**src/rtl/seq3_match_monitor_pkg.sv**
```systemverilog
// Shared types and helpers for the three-step sequence monitor (seq_mon_pkg).
package seq_mon_pkg;

  // Stage vector packed as {s2, s1}
  typedef logic [1:0] seq_stage_t;

  localparam int STAGES = 3;

  // Saturating increment for counters up to 32 bits wide
  function automatic logic [31:0] sat_inc(input logic [31:0] value, input int width);
    logic [31:0] lim;
    lim = (width >= 32) ? 32'hFFFF_FFFF : ((32'd1 << width) - 32'd1);
    return (value >= lim) ? lim : value + 32'd1;
  endfunction

endpackage

```
**src/rtl/seq3_match_monitor_if.sv**
```systemverilog
// Observed value stream: valid qualifies data; the monitor has no ready and samples every cycle.
interface seq3_match_monitor_if #(
  parameter int WIDTH = 32
);
  logic             valid;
  logic [WIDTH-1:0] data;

  modport master (output valid, output data);
  modport slave  (input valid, input data);
endinterface

```
**src/rtl/seq3_match_monitor_sat.sv**
```systemverilog
// Saturating up-counter with synchronous clear, used for the hit count and cycle timestamp.
module seq_mon_sat_counter
  import seq_mon_pkg::*;
#(
  parameter int CNT_W = 16
) (
  input  logic             clk,
  input  logic             rst,
  input  logic             en,
  input  logic             clr,
  output logic [CNT_W-1:0] q
);

  logic [CNT_W-1:0] r_q;

  always_ff @(posedge clk or posedge rst) begin
    if (rst) begin
      r_q <= '0;
    end else if (clr) begin
      r_q <= '0;
    end else if (en) begin
      r_q <= CNT_W'(sat_inc(32'(r_q), CNT_W));
    end
  end

  assign q = r_q;

endmodule

```
**src/rtl/seq3_match_monitor.sv**
```systemverilog
// Run-time checker for PAT0 ##1 PAT1 ##1 PAT2 on a qualified value stream.
// Optional SEQ_MON_TIMESTAMP_EN records the cycle index of the first completion.
module seq3_match_monitor
  import seq_mon_pkg::*;
#(
  parameter int              WIDTH = 32,
  parameter logic [WIDTH-1:0] PAT0 = WIDTH'(3),
  parameter logic [WIDTH-1:0] PAT1 = WIDTH'(4),
  parameter logic [WIDTH-1:0] PAT2 = WIDTH'(5),
  parameter int              CNT_W = 16
) (
  input  logic                 clk,
  input  logic                 rst,
  seq3_match_monitor_if.slave  bus,
  output logic                 match,
  output logic                 covered,
  output logic [CNT_W-1:0]     hit_count,
  output logic [CNT_W-1:0]     first_hit_cycle,
  output seq_stage_t           dbg_stage
);

  seq_stage_t r_stage;
  seq_stage_t w_stage_n;
  logic       w_hit;
  logic       r_match;
  logic       r_covered;

  // Each stage bit is one live attempt; a new attempt may begin every cycle.
  always_comb begin
    w_stage_n = '0;
    w_hit     = 1'b0;
    if (bus.valid) begin
      w_stage_n[0] = (bus.data == PAT0);
      w_stage_n[1] = r_stage[0] && (bus.data == PAT1);
      w_hit        = r_stage[1] && (bus.data == PAT2);
    end
  end

  always_ff @(posedge clk or posedge rst) begin
    if (rst) begin
      r_stage   <= '0;
      r_match   <= 1'b0;
      r_covered <= 1'b0;
    end else begin
      r_stage   <= w_stage_n;
      r_match   <= w_hit;
      r_covered <= r_covered | w_hit;
    end
  end

  seq_mon_sat_counter #(.CNT_W(CNT_W)) u_hit_cnt (
    .clk (clk),
    .rst (rst),
    .en  (w_hit),
    .clr (1'b0),
    .q   (hit_count)
  );

`ifdef SEQ_MON_TIMESTAMP_EN
  logic [CNT_W-1:0] w_cycle;
  logic [CNT_W-1:0] r_first;

  seq_mon_sat_counter #(.CNT_W(CNT_W)) u_cycle_cnt (
    .clk (clk),
    .rst (rst),
    .en  (1'b1),
    .clr (1'b0),
    .q   (w_cycle)
  );

  // Only the first completion since reset is recorded
  always_ff @(posedge clk or posedge rst) begin
    if (rst) begin
      r_first <= '0;
    end else if (w_hit && !r_covered) begin
      r_first <= w_cycle;
    end
  end

  assign first_hit_cycle = r_first;
`else
  assign first_hit_cycle = '0;
`endif

  assign match     = r_match;
  assign covered   = r_covered;
  assign dbg_stage = r_stage;

endmodule

```
**src/flat_wrapper.sv**
```systemverilog
// flat-port wrapper written by rule: the top's interface ports become plain ports
module seq3_match_monitor_flat import seq_mon_pkg::*;
#(
  parameter int              WIDTH = 32,
  parameter logic [WIDTH-1:0] PAT0 = WIDTH'(3),
  parameter logic [WIDTH-1:0] PAT1 = WIDTH'(4),
  parameter logic [WIDTH-1:0] PAT2 = WIDTH'(5),
  parameter int              CNT_W = 16
)
  (clk, rst, match, covered, hit_count, first_hit_cycle, dbg_stage, bus_valid, bus_data);
  seq3_match_monitor_if #(.WIDTH(WIDTH)) bus_i ();
  input  logic clk;
  input  logic rst;
  output logic match;
  output logic covered;
  output logic [CNT_W-1:0] hit_count;
  output logic [CNT_W-1:0] first_hit_cycle;
  output seq_stage_t dbg_stage;
  input wire logic [$bits(bus_i.valid)-1:0] bus_valid;
  input wire logic [$bits(bus_i.data)-1:0] bus_data;
  assign bus_i.valid = bus_valid;
  assign bus_i.data = bus_data;
  seq3_match_monitor #(.WIDTH(WIDTH), .PAT0(PAT0), .PAT1(PAT1), .PAT2(PAT2), .CNT_W(CNT_W)) u_core (.clk(clk), .rst(rst), .bus(bus_i), .match(match), .covered(covered), .hit_count(hit_count), .first_hit_cycle(first_hit_cycle), .dbg_stage(dbg_stage));
endmodule
```
**config.mk**
```make
export PLATFORM = ihp-sg13g2
export DESIGN_NAME = seq3_match_monitor_flat
export DESIGN_NICKNAME = d
export VERILOG_FILES = /design/src/rtl/seq3_match_monitor_pkg.sv /design/src/rtl/seq3_match_monitor_if.sv /design/src/rtl/seq3_match_monitor_sat.sv /design/src/rtl/seq3_match_monitor.sv /design/src/flat_wrapper.sv
export SDC_FILE = /design/constraint.sdc
export NUM_CORES = 1
export LEC_CHECK = 0
export BUFFER_PORTS_ARGS = -buffer_cell sg13g2_buf_4
export CAP_MARGIN = 20
export CORE_ASPECT_RATIO = 1.5
export CORE_MARGIN = 25
export CORE_UTILIZATION = 23
export CTS_BUF_LIST = sg13g2_buf_8
export DETAILED_ROUTE_END_ITERATION = 16
export PLACE_DENSITY_LB_ADDON = 0.3
export SYNTH_ARGS = -nofsm -noshare
export SYNTH_HDL_FRONTEND = slang
export SYNTH_SLANG_ARGS = --single-unit
export TNS_END_PERCENT = 100
```
**constraint.sdc**
```tcl
create_clock -name clk -period 1.5 [get_ports clk]
set_input_delay 0.15 -clock clk [delete_from_list [all_inputs] [get_ports clk]]
set_output_delay 0.15 -clock clk [all_outputs]
set_load 0.01 [all_outputs]
```
Word-level counts from Yosys, hierarchy flattened. Cells that the tools add are included.

Equality and inequality tests: 3. $lt $le $gt $ge: 1. Bitwise logic cells: 1. Reductions and logical operators: 2. Mux-type cells: 3. $add $sub $neg: 1.

Operators with widths (count): $eq 32x3->1 const B (2); $eq 32x2->1 const B (1); $add 16x1->16 const B (1); $ge 16x16->1 const B (1); $mux 16 (1); $logic_and 1x1->1 (2); $mux 2 (1); $mux 1 (1); $or 1x1->1 (1).

Logic and storage cells: 15. Output and inout port bits: 36. Register bits after elaboration: 20.

Depth between registers and ports, before layout. Gate-level depths: netlist of run 1.

Depth in word-level cells: 4. Mapped depth: 6. Mapped depth without buffers: 5.

Cells and area by module. From an unflattened synthesis of run 1, not the netlist that was laid out.

Cells, all modules: 143. Area total of the unflattened synthesis: 2144.6 um^2.

By module, submodules not included: seq_mon_sat_counter (instances 1, area an instance 1576.7 um^2, cells an instance 98); seq3_match_monitor (instances 1, area an instance 567.9 um^2, cells an instance 45).

Least setup slack after synthesis of run 1. Ideal clock, no wire load.

Path kind: register -> register. Start point: register u_core.u_hit_cnt.r_q[1] (netlist: u_core.u_hit_cnt.q[1]). End point: register u_core.u_hit_cnt.r_q[0] (netlist: u_core.u_hit_cnt.q[0]). Clock period less this slack: 1205 ps. Cell stages (with the launch flop): 7. Arrival: 1078 ps. Buffers on the path: 1. Setup slack: 295 ps. Data required time: 1373 ps. Path through: dfrbpq_1 > and4_1 > nand4_1 > nor3_2 > nand3_1 > buf_4 > o21ai_1.

Longest elaborated chain between the ends: 2.

RTL lines: start: declaration (line seq3_match_monitor_sat.sv:14) `logic [CNT_W-1:0] r_q;`; start signal: assignment (line seq3_match_monitor_sat.sv:22) `r_q <= CNT_W'(sat_inc(32'(r_q), CNT_W));`; $ge 16x16->1 (line seq3_match_monitor_pkg.sv:13) `return (value >= lim) ? lim : value + 32'd1;`; $mux 16 (line seq3_match_monitor_pkg.sv:13).

Every way passes these cells. A chain may end at the register's enable or synchronous reset.

Worst setup path after layout of run 1.
Start point: register u_core.u_hit_cnt.r_q[3] (netlist: u_core.u_hit_cnt.q[3]). End point: register u_core.u_hit_cnt.r_q[0] (netlist: u_core.u_hit_cnt.q[0]).

Same word-level chain as after synthesis.

==> reports/qor.yml, run 1 <==
p_seq_frac: 0.616
rsz0062_at_grt: "no"
antenna_found_initial: 0
fmax_mhz: 740
finalHoldViolations: 0
die_area_um2: 21200
num_rows: 30
ctsResizeCount: 0
yosys_warnings: 1
cts_tree: "built"
ant_nets: 0
power.switching_uw: 160
grt_overflow: 0
hold_class: "primary input to register"
postCtsSetupBuffers: 0
p_clk_frac: 0.323
grt_max_degree: 9
crit_path_max_fanout: 7
place_congestion: 0.503
reg2reg_depth: 6
r2r_start: "u_core.u_hit_cnt.q[3]"
layout_common_cells: "buf_4 (54), dfrbpq_1 (20), nand2_1 (18)"
arrival_ns: 1.36
crit_chain: "and4_1, nand4_1, nor3_2, nand3_1, buf_1, o21ai_1"
startpoint_type: "register"
slew_viol_final: 0
synth-seq-cells: 20
ys_types: 25
routed_wl_um: 5670
worstHoldEndpoint: "u_core.dbg_stage[0]"
grt_pass1_wl_um: 8050
fanout_violations: 0
leakage_nw: 368
cts_buffers: 5
diodes: 0
nFillCells: 593
cts-root-buf: "buf_8"
skew_ns: 0.00215
endpoint_kind: "register"
timing.rr.end: "u_core.u_hit_cnt.q[0]"
status: "completed"
slowest_stage: "nand4_1"
syn2layout_area_growth_pct: 46.6
cp.required_ns: 1.51
clkSinkCount: 20
die_w_um: 128
placed_cell_area_um2: 2930
powerDensity_nw_per_um2: 385
irDropWorstVdd_uv: 2420
port_buffers: 54
ys_seq_area_frac: 0.471
hp-start: "bus_data[2]"
first_global_vias: 1036
chipHeight_um: 166
final_layout_size_suffix_gt1_frac: 0.332
via_count: 1042
wl_per_cell_um: 28.5
synthCells: 129
avgSynthCellArea_um2: 16.1
internal_power_mw: 1.01
post_drt_via_cell_ratio: 5.24
period_needed_ns: 1.35
critPathTopFamily: "simple AND/OR/NAND/NOR gates"
setup_viol: 0
cts_hold_buf: 0
dr.first_iter.drc_count: 52
nets: 236
path_class: "register to register"
start_util: 0.239
fin_tns_setup_ns: 0
drc: 0
clk_pin_slew_ns: 0.03
cts_buffer_depth: 2
relSlewSlack: 0.887
postLayoutCellArea_um2: 3050
worst_pin_slew_ns: 0.283
final_common_cell: "buf_4"
power.share.combinational: 0.061
final.period_utilization: 0.901
max-cap-violations: 0
max_stage_delay_ns: 0.25
sw_frac_of_total: 0.137
io_pins: 71
drt-pass1-iter-count: 4
ff2ff_setup_slack_ns: 0.15
tap_cells: 0
worst-path-buf-inv: 1
syn_area_um2: 2080
grtUsageTotal: 0.0369
htree_levels: 2
dp_hpwl_um: 4900
core_area_um2: 8710
worstHoldPathCells: 2
insertion_delay_ns: 0.14
worst max path at each step:
stage	start	to	slack, ns	cells past startpoint
floorplan	u_core.u_hit_cnt.q[1]	u_core.u_hit_cnt.q[0]	0.30	6
global placement	bus_data[7]	u_core.u_hit_cnt.q[10]	0.10	8
detailed placement	bus_data[15]	u_core.u_hit_cnt.q[2]	0.11	8
CTS	u_core.u_hit_cnt.q[3]	u_core.u_hit_cnt.q[0]	0.14	6
global route	u_core.u_hit_cnt.q[3]	u_core.u_hit_cnt.q[0]	0.02	6
finish	u_core.u_hit_cnt.q[3]	u_core.u_hit_cnt.q[0]	0.15	6
metrics by stage:
| stage | worst slack [ns] | utilization | power (mW) | hold slack, ns | cells |
|---|---|---|---|---|---|
| after floorplan | 0.295 | - | 0.753 | 0.208 | 144 |
| after global placement | 0.105 | 0.336 | 0.797 | 0.278 | 194 |
| after detailed placement | 0.108 | 0.336 | 0.798 | 0.285 | 194 |
| after CTS | 0.138 | 0.350 | 1.18 | 0.135 | 199 |
| after global routing | 0.0154 | 0.350 | 1.21 | 0.134 | 199 |
| final | 0.149 | 0.350 | 1.17 | 0.141 | 199 |
kinds of logic (layout without fill, tap and decap cells):
family | count (synthesis) | after routing | synth area share
muxes | 2 | 2 | 0.0175
AOI/OAI and AO/OA | 5 | 5 | 0.0236
and+or+nand+nor | 69 | 69 | 0.337
buffers and inverters | 23 | 78 | 0.0846
xor gates and xnor gates | 9 | 9 | 0.0628
other | 1 | 16 | 0.00349
DFF | 20 | 20 | 0.471
power by group through the flow:
| stage | clock network, mW | logic (mW) | registers (mW) |
|---|---|---|---|
| after CTS | 0.389 | 0.0698 | 0.722 |
| after global placement | 0 | 0.0690 | 0.728 |
| after floorplan | 0 | 0.0249 | 0.728 |
| after detailed placement | 0 | 0.0698 | 0.728 |
| after global routing | 0.408 | 0.0779 | 0.721 |
| final | 0.379 | 0.0714 | 0.722 |
sequential cells by signal, indices dropped and copies added (netlist names):
signal / cells
u_core.match: 1
u_core.u_hit_cnt.q: 16
u_core.dbg_stage: 2
u_core.covered: 1
area by class of cell:
type                    instances  area [um^2]  area share
clock buffers                   5          118      0.0387
multi-input cells              85          916       0.301
inverters                       4         21.8     0.00714
tie cells                      16          116      0.0381
repair buffers                 69          896       0.294
flip-flops and latches         20          980       0.321
synthesized netlist by cell type:
cell      instances  share of area
inv_1             4          0.010
buf_2             1         0.0044
nor4_1           12          0.063
mux2_1            2          0.017
nor4_2            3          0.031
a21o_1            1         0.0061
buf_4             2          0.014
o21ai_1           2         0.0087
nand2_1          18          0.063
tielo             1         0.0035
and3_1            2          0.012
nand4_1           8          0.042
nor3_2            2          0.016
dfrbpq_1         20           0.47
nand3_1           6          0.026
nor3_1            4          0.017
or2_1             1         0.0044
nor2_1            5          0.017
nand2b_1          1         0.0044
and4_1            3          0.021
nor2b_1           3          0.013
xnor2_1           9          0.063
nand3b_1          1         0.0061
a21oi_1           2         0.0087
buf_1            16          0.056
metal layers:
layer | vias to the layer above | track usage | wire (um)
Metal3 | 2 | 0.0424 | 1910
Metal4 | 0 | 0 | 6
Metal5 | - | 0 | 0
Metal1 | 589 | - | -
Metal2 | 451 | 0.113 | 3750
Note: power is estimated with default switching activity, not from simulation.
==> run 2, diff against run 1 <==
Clock period 1.5 ns to 1.2 ns, I/O delays scaled along.
==> run 2 against run 1 <==
  * Design area grew 4.4%
  * Worst setup slack lost 0.068 ns
  * Sequential power grew 25%
  * Non-clock buffer count grew 9
  * Fmax grew 21%
  * Largest cell class is now non-clock buffers
  * Sequential share of layout area shrank 1.4 points
  * Critical endpoint is now u_core.u_hit_cnt.q[12]
  * Cell count grew 4.5%
  * Utilization grew 1.5 points
  * Via count grew 2.4%
  * Combinational power grew 26%
  * Register-to-register slack lost 0.07 ns
==> reports/qor.yml, run 2 (synthesis gave the netlist of run 1 again) <==
status: "completed"
slew_viol_final: 0
irDropWorstVdd_uv: 6430
nets: 245
cts_buffers: 5
slowest_stage: "and4_1"
endpoint_kind: "register"
largest_reg_flops: 16
dp_cells: 203
insertion_delay_ns: 0.14
die_area_um2: 21200
final.period_utilization: 0.933
port_buffers: 54
p_clk_frac: 0.325
via_count: 1067
routed_wl_um: 5620
relSlewSlack: 0.911
skew_ns: 0.00261
powerDensity_nw_per_um2: 462
power.share.combinational: 0.061
worst_pin_slew_ns: 0.223
leakage_nw: 366
grtUsageTotal: 0.0364
power.switching_uw: 204
grt_overflow: 0
post_drt_via_cell_ratio: 5.13
critPathTopFamily: "simple AND/OR/NAND/NOR gates"
period_needed_ns: 1.12
antenna_found_initial: 0
max-cap-violations: 0
sw_frac_of_total: 0.139
drc: 0
dp_hpwl_um: 4990
place_congestion: 0.507
wl_per_cell_um: 27.0
htree_levels: 2
crit_chain: "and4_1, nand4_1, buf_2, nor3_2, buf_1, nand4_1, nor2b_1"
final_common_cell: "buf_4"
startpoint_type: "register"
tap_cells: 0
cp.required_ns: 1.22
grt_max_degree: 9
setup_viol: 0
core_area_um2: 8710
io_pins: 71
chipHeight_um: 166
ant_nets: 0
final_layout_size_suffix_gt1_frac: 0.361
cp_common_cell: "nand4_1"
arrival_ns: 1.14
rsz0062_at_grt: "no"
cts_buffer_depth: 2
start_util: 0.239
drt-pass1-iter-count: 4
layout_common_cells: "buf_4 (57), dfrbpq_1 (20), nand2_1 (18)"
max_stage_delay_ns: 0.19
worst-path-buf-inv: 2
syn2layout_area_growth_pct: 53.1
fmax_mhz: 893
dr.first_iter.drc_count: 60
hold_class: "primary input to register"
finalHoldViolations: 0
fin_cells: 208
cts-root-buf: "buf_8"
crit_path_max_fanout: 4
num_rows: 30
fin_util: 0.365
first_global_vias: 1107
p_seq_frac: 0.614
internal_power_mw: 1.27
path_class: "register to register"
diodes: 0
clkSinkCount: 20
fanout_violations: 0
clk_pin_slew_ns: 0.03
die_w_um: 128
postCtsSetupBuffers: 0
grt_pass1_wl_um: 8090
cts_tree: "built"
-- run 2: cell count changes in the layout (fill, tap and decap cells not counted), sizes merged --
cell	previous run	this run
buf	74	83
-- run 2: power by group through the flow --
stage / logic, mW / clock network (mW) / registers (mW)
after floorplan: 0.0311 / 0 / 0.910
after global placement: 0.0863 / 0 / 0.910
after detailed placement: 0.0879 / 0 / 0.910
after CTS: 0.0880 / 0.488 / 0.902
after global routing: 0.0984 / 0.516 / 0.902
final: 0.0897 / 0.477 / 0.902
-- run 2: final cells by class --
type                    count  area (um^2)
clock buffers               5          118
fillers                   571         5530
inverters                   4         21.8
multi-input cells          85          927
flip-flops and latches     20          980
tie cells                  16          116
repair buffers             78         1020
-- run 2: repair_timing --
action / in CTS / in global routing
hold buffers: 0 / 0
setup endpoints to repair: 0 / 12
resized for setup: 0 / 5
-- run 2: layer usage --
layer / GRT usage / vias to the layer above / wire [um]
Metal1: - / 603 / -
Metal2: 0.105 / 456 / 3590
Metal3: 0.0463 / 8 / 2010
Metal4: 0 / 0 / 22
Metal5: 0 / - / 0
-- run 2: through the flow --
| stage | TNS, ns | setup slack [ns] | hold WS [ns] | cell area (um^2) | total power [mW] |
|---|---|---|---|---|---|
| 2_1_floorplan | 0 | 0.0198 | 0.178 | 2190 | 0.941 |
| 3_3_place_gp | -0.259 | -0.0797 | 0.256 | 3050 | 0.996 |
| 3_5_place_dp | -0.161 | -0.0536 | 0.256 | 3050 | 0.998 |
| 4_1_cts | 0 | 0.0382 | 0.105 | 3170 | 1.48 |
| 5_1_grt | 0 | 0.00581 | 0.113 | 3180 | 1.52 |
| 6_report | 0 | 0.0803 | 0.113 | 3180 | 1.47 |
-- run 2: final timing paths --
path	start	endpoint	slack, ns	cells after the start
hold / removal	bus_data[2]	u_core.dbg_stage[0]	0.11	2
max in group asynchronous	rst	u_core.u_hit_cnt.q[1]	0.62	3
setup / recovery	u_core.u_hit_cnt.q[3]	u_core.u_hit_cnt.q[12]	0.08	7
hold reg to reg	u_core.dbg_stage[0]	u_core.dbg_stage[1]	0.29	2
min in group asynchronous	rst	u_core.match	0.35	2
setup reg to reg	u_core.u_hit_cnt.q[3]	u_core.u_hit_cnt.q[12]	0.08	7
==> run 3, diff against run 2 <==
Settings changed: ABC_AREA from default to 1.
==> run 3 against run 2 <==
  * Cell count increased by 16%
  * Clock power decreased by 1%
  * Sequential power decreased by 2%
==> reports/qor.yml, run 3 <==
drc: 0
yosys_warnings: 1
p_seq_frac: 0.607
yosysMostFrequentCell: "nand2_1"
finalHoldViolations: 0
power.share.combinational: 0.072
wl_metal4_um: 13
grt_pass1_wl_um: 8700
sw_frac_of_total: 0.142
final.period_utilization: 0.964
dp_hpwl_um: 5140
endpoint_kind: "register"
p_clk_frac: 0.322
status: "completed"
nets: 279
die_area_um2: 22100
routed_wl_um: 5810
diodes: 0
crit_chain: "nand2_2, nor2_2, inv_2, nor3_2, nand4_1, nor3_2, nand2_2, buf_2, o21ai_1"
arrival_ns: 1.17
grt_overflow: 0
synth_flop_cell: "dfrbpq_1"
synth_top_area_frac: 0.444
rsz0062_at_grt: "yes"
cts-root-buf: "buf_8"
antenna_found_initial: 0
ff_latch_area_um2: 985
hold_class: "primary input to register"
fin_tns_setup_ns: 0
max-cap-violations: 0
multi_input_area_um2: 1030
path_class: "register to register"
via_count: 1109
layout_common_cells: "buf_4 (54), nand2_1 (22), buf_1 (22)"
leakage_nw: 394
wl_metal3_um: 2480
cts_tree: "built"
synthTopCellsByArea: "dfrbpq_1 (44%), nand2_1 (8.9%), nor2_1 (6.3%)"
synthCells: 158
grtUsageTotal: 0.0373
largest_reg_flops: 16
slew_viol_final: 0
irDropWorstVdd_uv: 5020
crit_path_max_fanout: 4
internal_power_mw: 1.26
synthTopCellsByCount: "nand2_1 (27), dfrbpq_1 (20), nor2_1 (19), buf_1 (16), inv_1 (14)"
ys_seq_area_frac: 0.444
insertion_delay_ns: 0.14
cp.required_ns: 1.21
drt-pass1-iter-count: 4
synth-seq-cells: 20
start_util: 0.238
post_drt_via_cell_ratio: 4.58
period_needed_ns: 1.16
powerDensity_nw_per_um2: 440
wl_metal2_um: 3310
port_buffers: 54
power.switching_uw: 208
tap_cells: 0
first_global_vias: 1243
grt_max_degree: 9
wl_per_cell_um: 24.0
nFillCells: 609
max_stage_delay_ns: 0.19
clkSinkCount: 20
final_layout_size_suffix_gt1_frac: 0.388
chipHeight_um: 170
skew_ns: 0.00136
cts_hold_buf: 0
slowest_stage: "dfrbpq_2"
io_pins: 71
fmax_mhz: 864
ys_types: 23
clk_pin_slew_ns: 0.03
dr.first_iter.drc_count: 52
htree_levels: 2
syn_area_um2: 2210
worst_pin_slew_ns: 0.238
syn2layout_area_growth_pct: 50.9
synth_top_area_cell: "dfrbpq_1"
relSlewSlack: 0.905
ant_nets: 0
finalPower_mw: 1.46
place_congestion: 0.532
final_common_cell: "buf_4"
fin_util: 0.359
cts_buffers: 5
fanout_violations: 0
avgSynthCellArea_um2: 14.0
hold_ws_ns: 0.154
startpoint_type: "register"
num_rows: 31
setup_viol: 0
core_area_um2: 9280
die_w_um: 130
cts_buffer_depth: 2
-- run 3: cell count changes in the layout (fill, tap and decap cells not counted), sizes merged, moves of 6 or more --
cell   previous run  this run
nor4             15         3
nor2              5        27
xor2              0         6
nand2            18        34
inv               4        14
xnor2             9         3
-- run 3: final timing paths --
check / slack [ns] / start / end / depth (start not counted)
min in group asynchronous: 0.29 / rst / u_core.covered / 2
worst min-delay path: 0.15 / bus_valid / u_core.dbg_stage[1] / 3
worst min register to register: 0.28 / u_core.covered / u_core.covered / 1
max in group asynchronous: 0.48 / rst / u_core.u_hit_cnt.q[14] / 4
worst max register to register: 0.04 / u_core.u_hit_cnt.q[3] / u_core.u_hit_cnt.q[11] / 9
worst max-delay path: 0.04 / u_core.u_hit_cnt.q[3] / u_core.u_hit_cnt.q[11] / 9
-- run 3: final cells by class --
| class | count | share of cell area |
|---|---|---|
| tie cells | 16 | 0.0349 |
| flip-flops and latches | 20 | 0.296 |
| repair buffers | 81 | 0.301 |
| inverters | 14 | 0.0234 |
| multi-input cells | 106 | 0.309 |
| clock buffers | 5 | 0.0354 |
-- run 3: repair_timing --
| item | 4_1_cts | 5_1_grt |
|---|---|---|
| resized for setup | 0 | 12 |
| endpoints found under the setup margin | 0 | 16 |
| setup buffers | 0 | 5 |
-- run 3: power by group through the flow --
stage	registers, mW	clock network, mW	logic [mW]
CTS	0.888	0.482	0.103
detailed placement	0.895	0	0.102
floorplan	0.895	0	0.0407
global route	0.888	0.505	0.116
finish	0.888	0.471	0.105
global placement	0.895	0	0.100
-- run 3: per-layer routing --
layer | up-vias | part of all wire | global-route usage
Metal1 | 652 | - | -
Metal2 | 450 | 0.57 | 0.0944
Metal3 | 7 | 0.43 | 0.0591
Metal4 | 0 | 0.0022 | 0
Metal5 | - | 0 | 0
-- run 3: cells by family after synthesis --
kind of cell | count (synthesis) | synth area share
AND/OR/NAND/NOR | 93 | 0.379
buffers and inverters | 31 | 0.0979
flip-flops | 20 | 0.444
XOR/XNOR | 9 | 0.0592
AO/OA/AOI/OAI | 4 | 0.0164
other | 1 | 0.00329
-- run 3: worst max-delay path, delay by kind of cell (launching register included) --
| family | cells | cell delay, ns |
|---|---|---|
| AND/OR/NAND/NOR | 6 | 0.64 |
| AO/OA/AOI/OAI | 1 | 0.04 |
| buffers and inverters | 2 | 0.15 |
| flip-flops | 1 | 0.19 |
-- run 3: per-stage QoR --
step / std cells / setup WS [ns] / cell area, um^2
2_1_floorplan: 173 / 0.00747 / 2320
3_3_place_gp: 231 / -0.0173 / 3130
3_5_place_dp: 232 / -0.0300 / 3140
4_1_cts: 237 / 0.0180 / 3260
5_1_grt: 242 / -0.0672 / 3330
6_report: 242 / 0.0426 / 3330
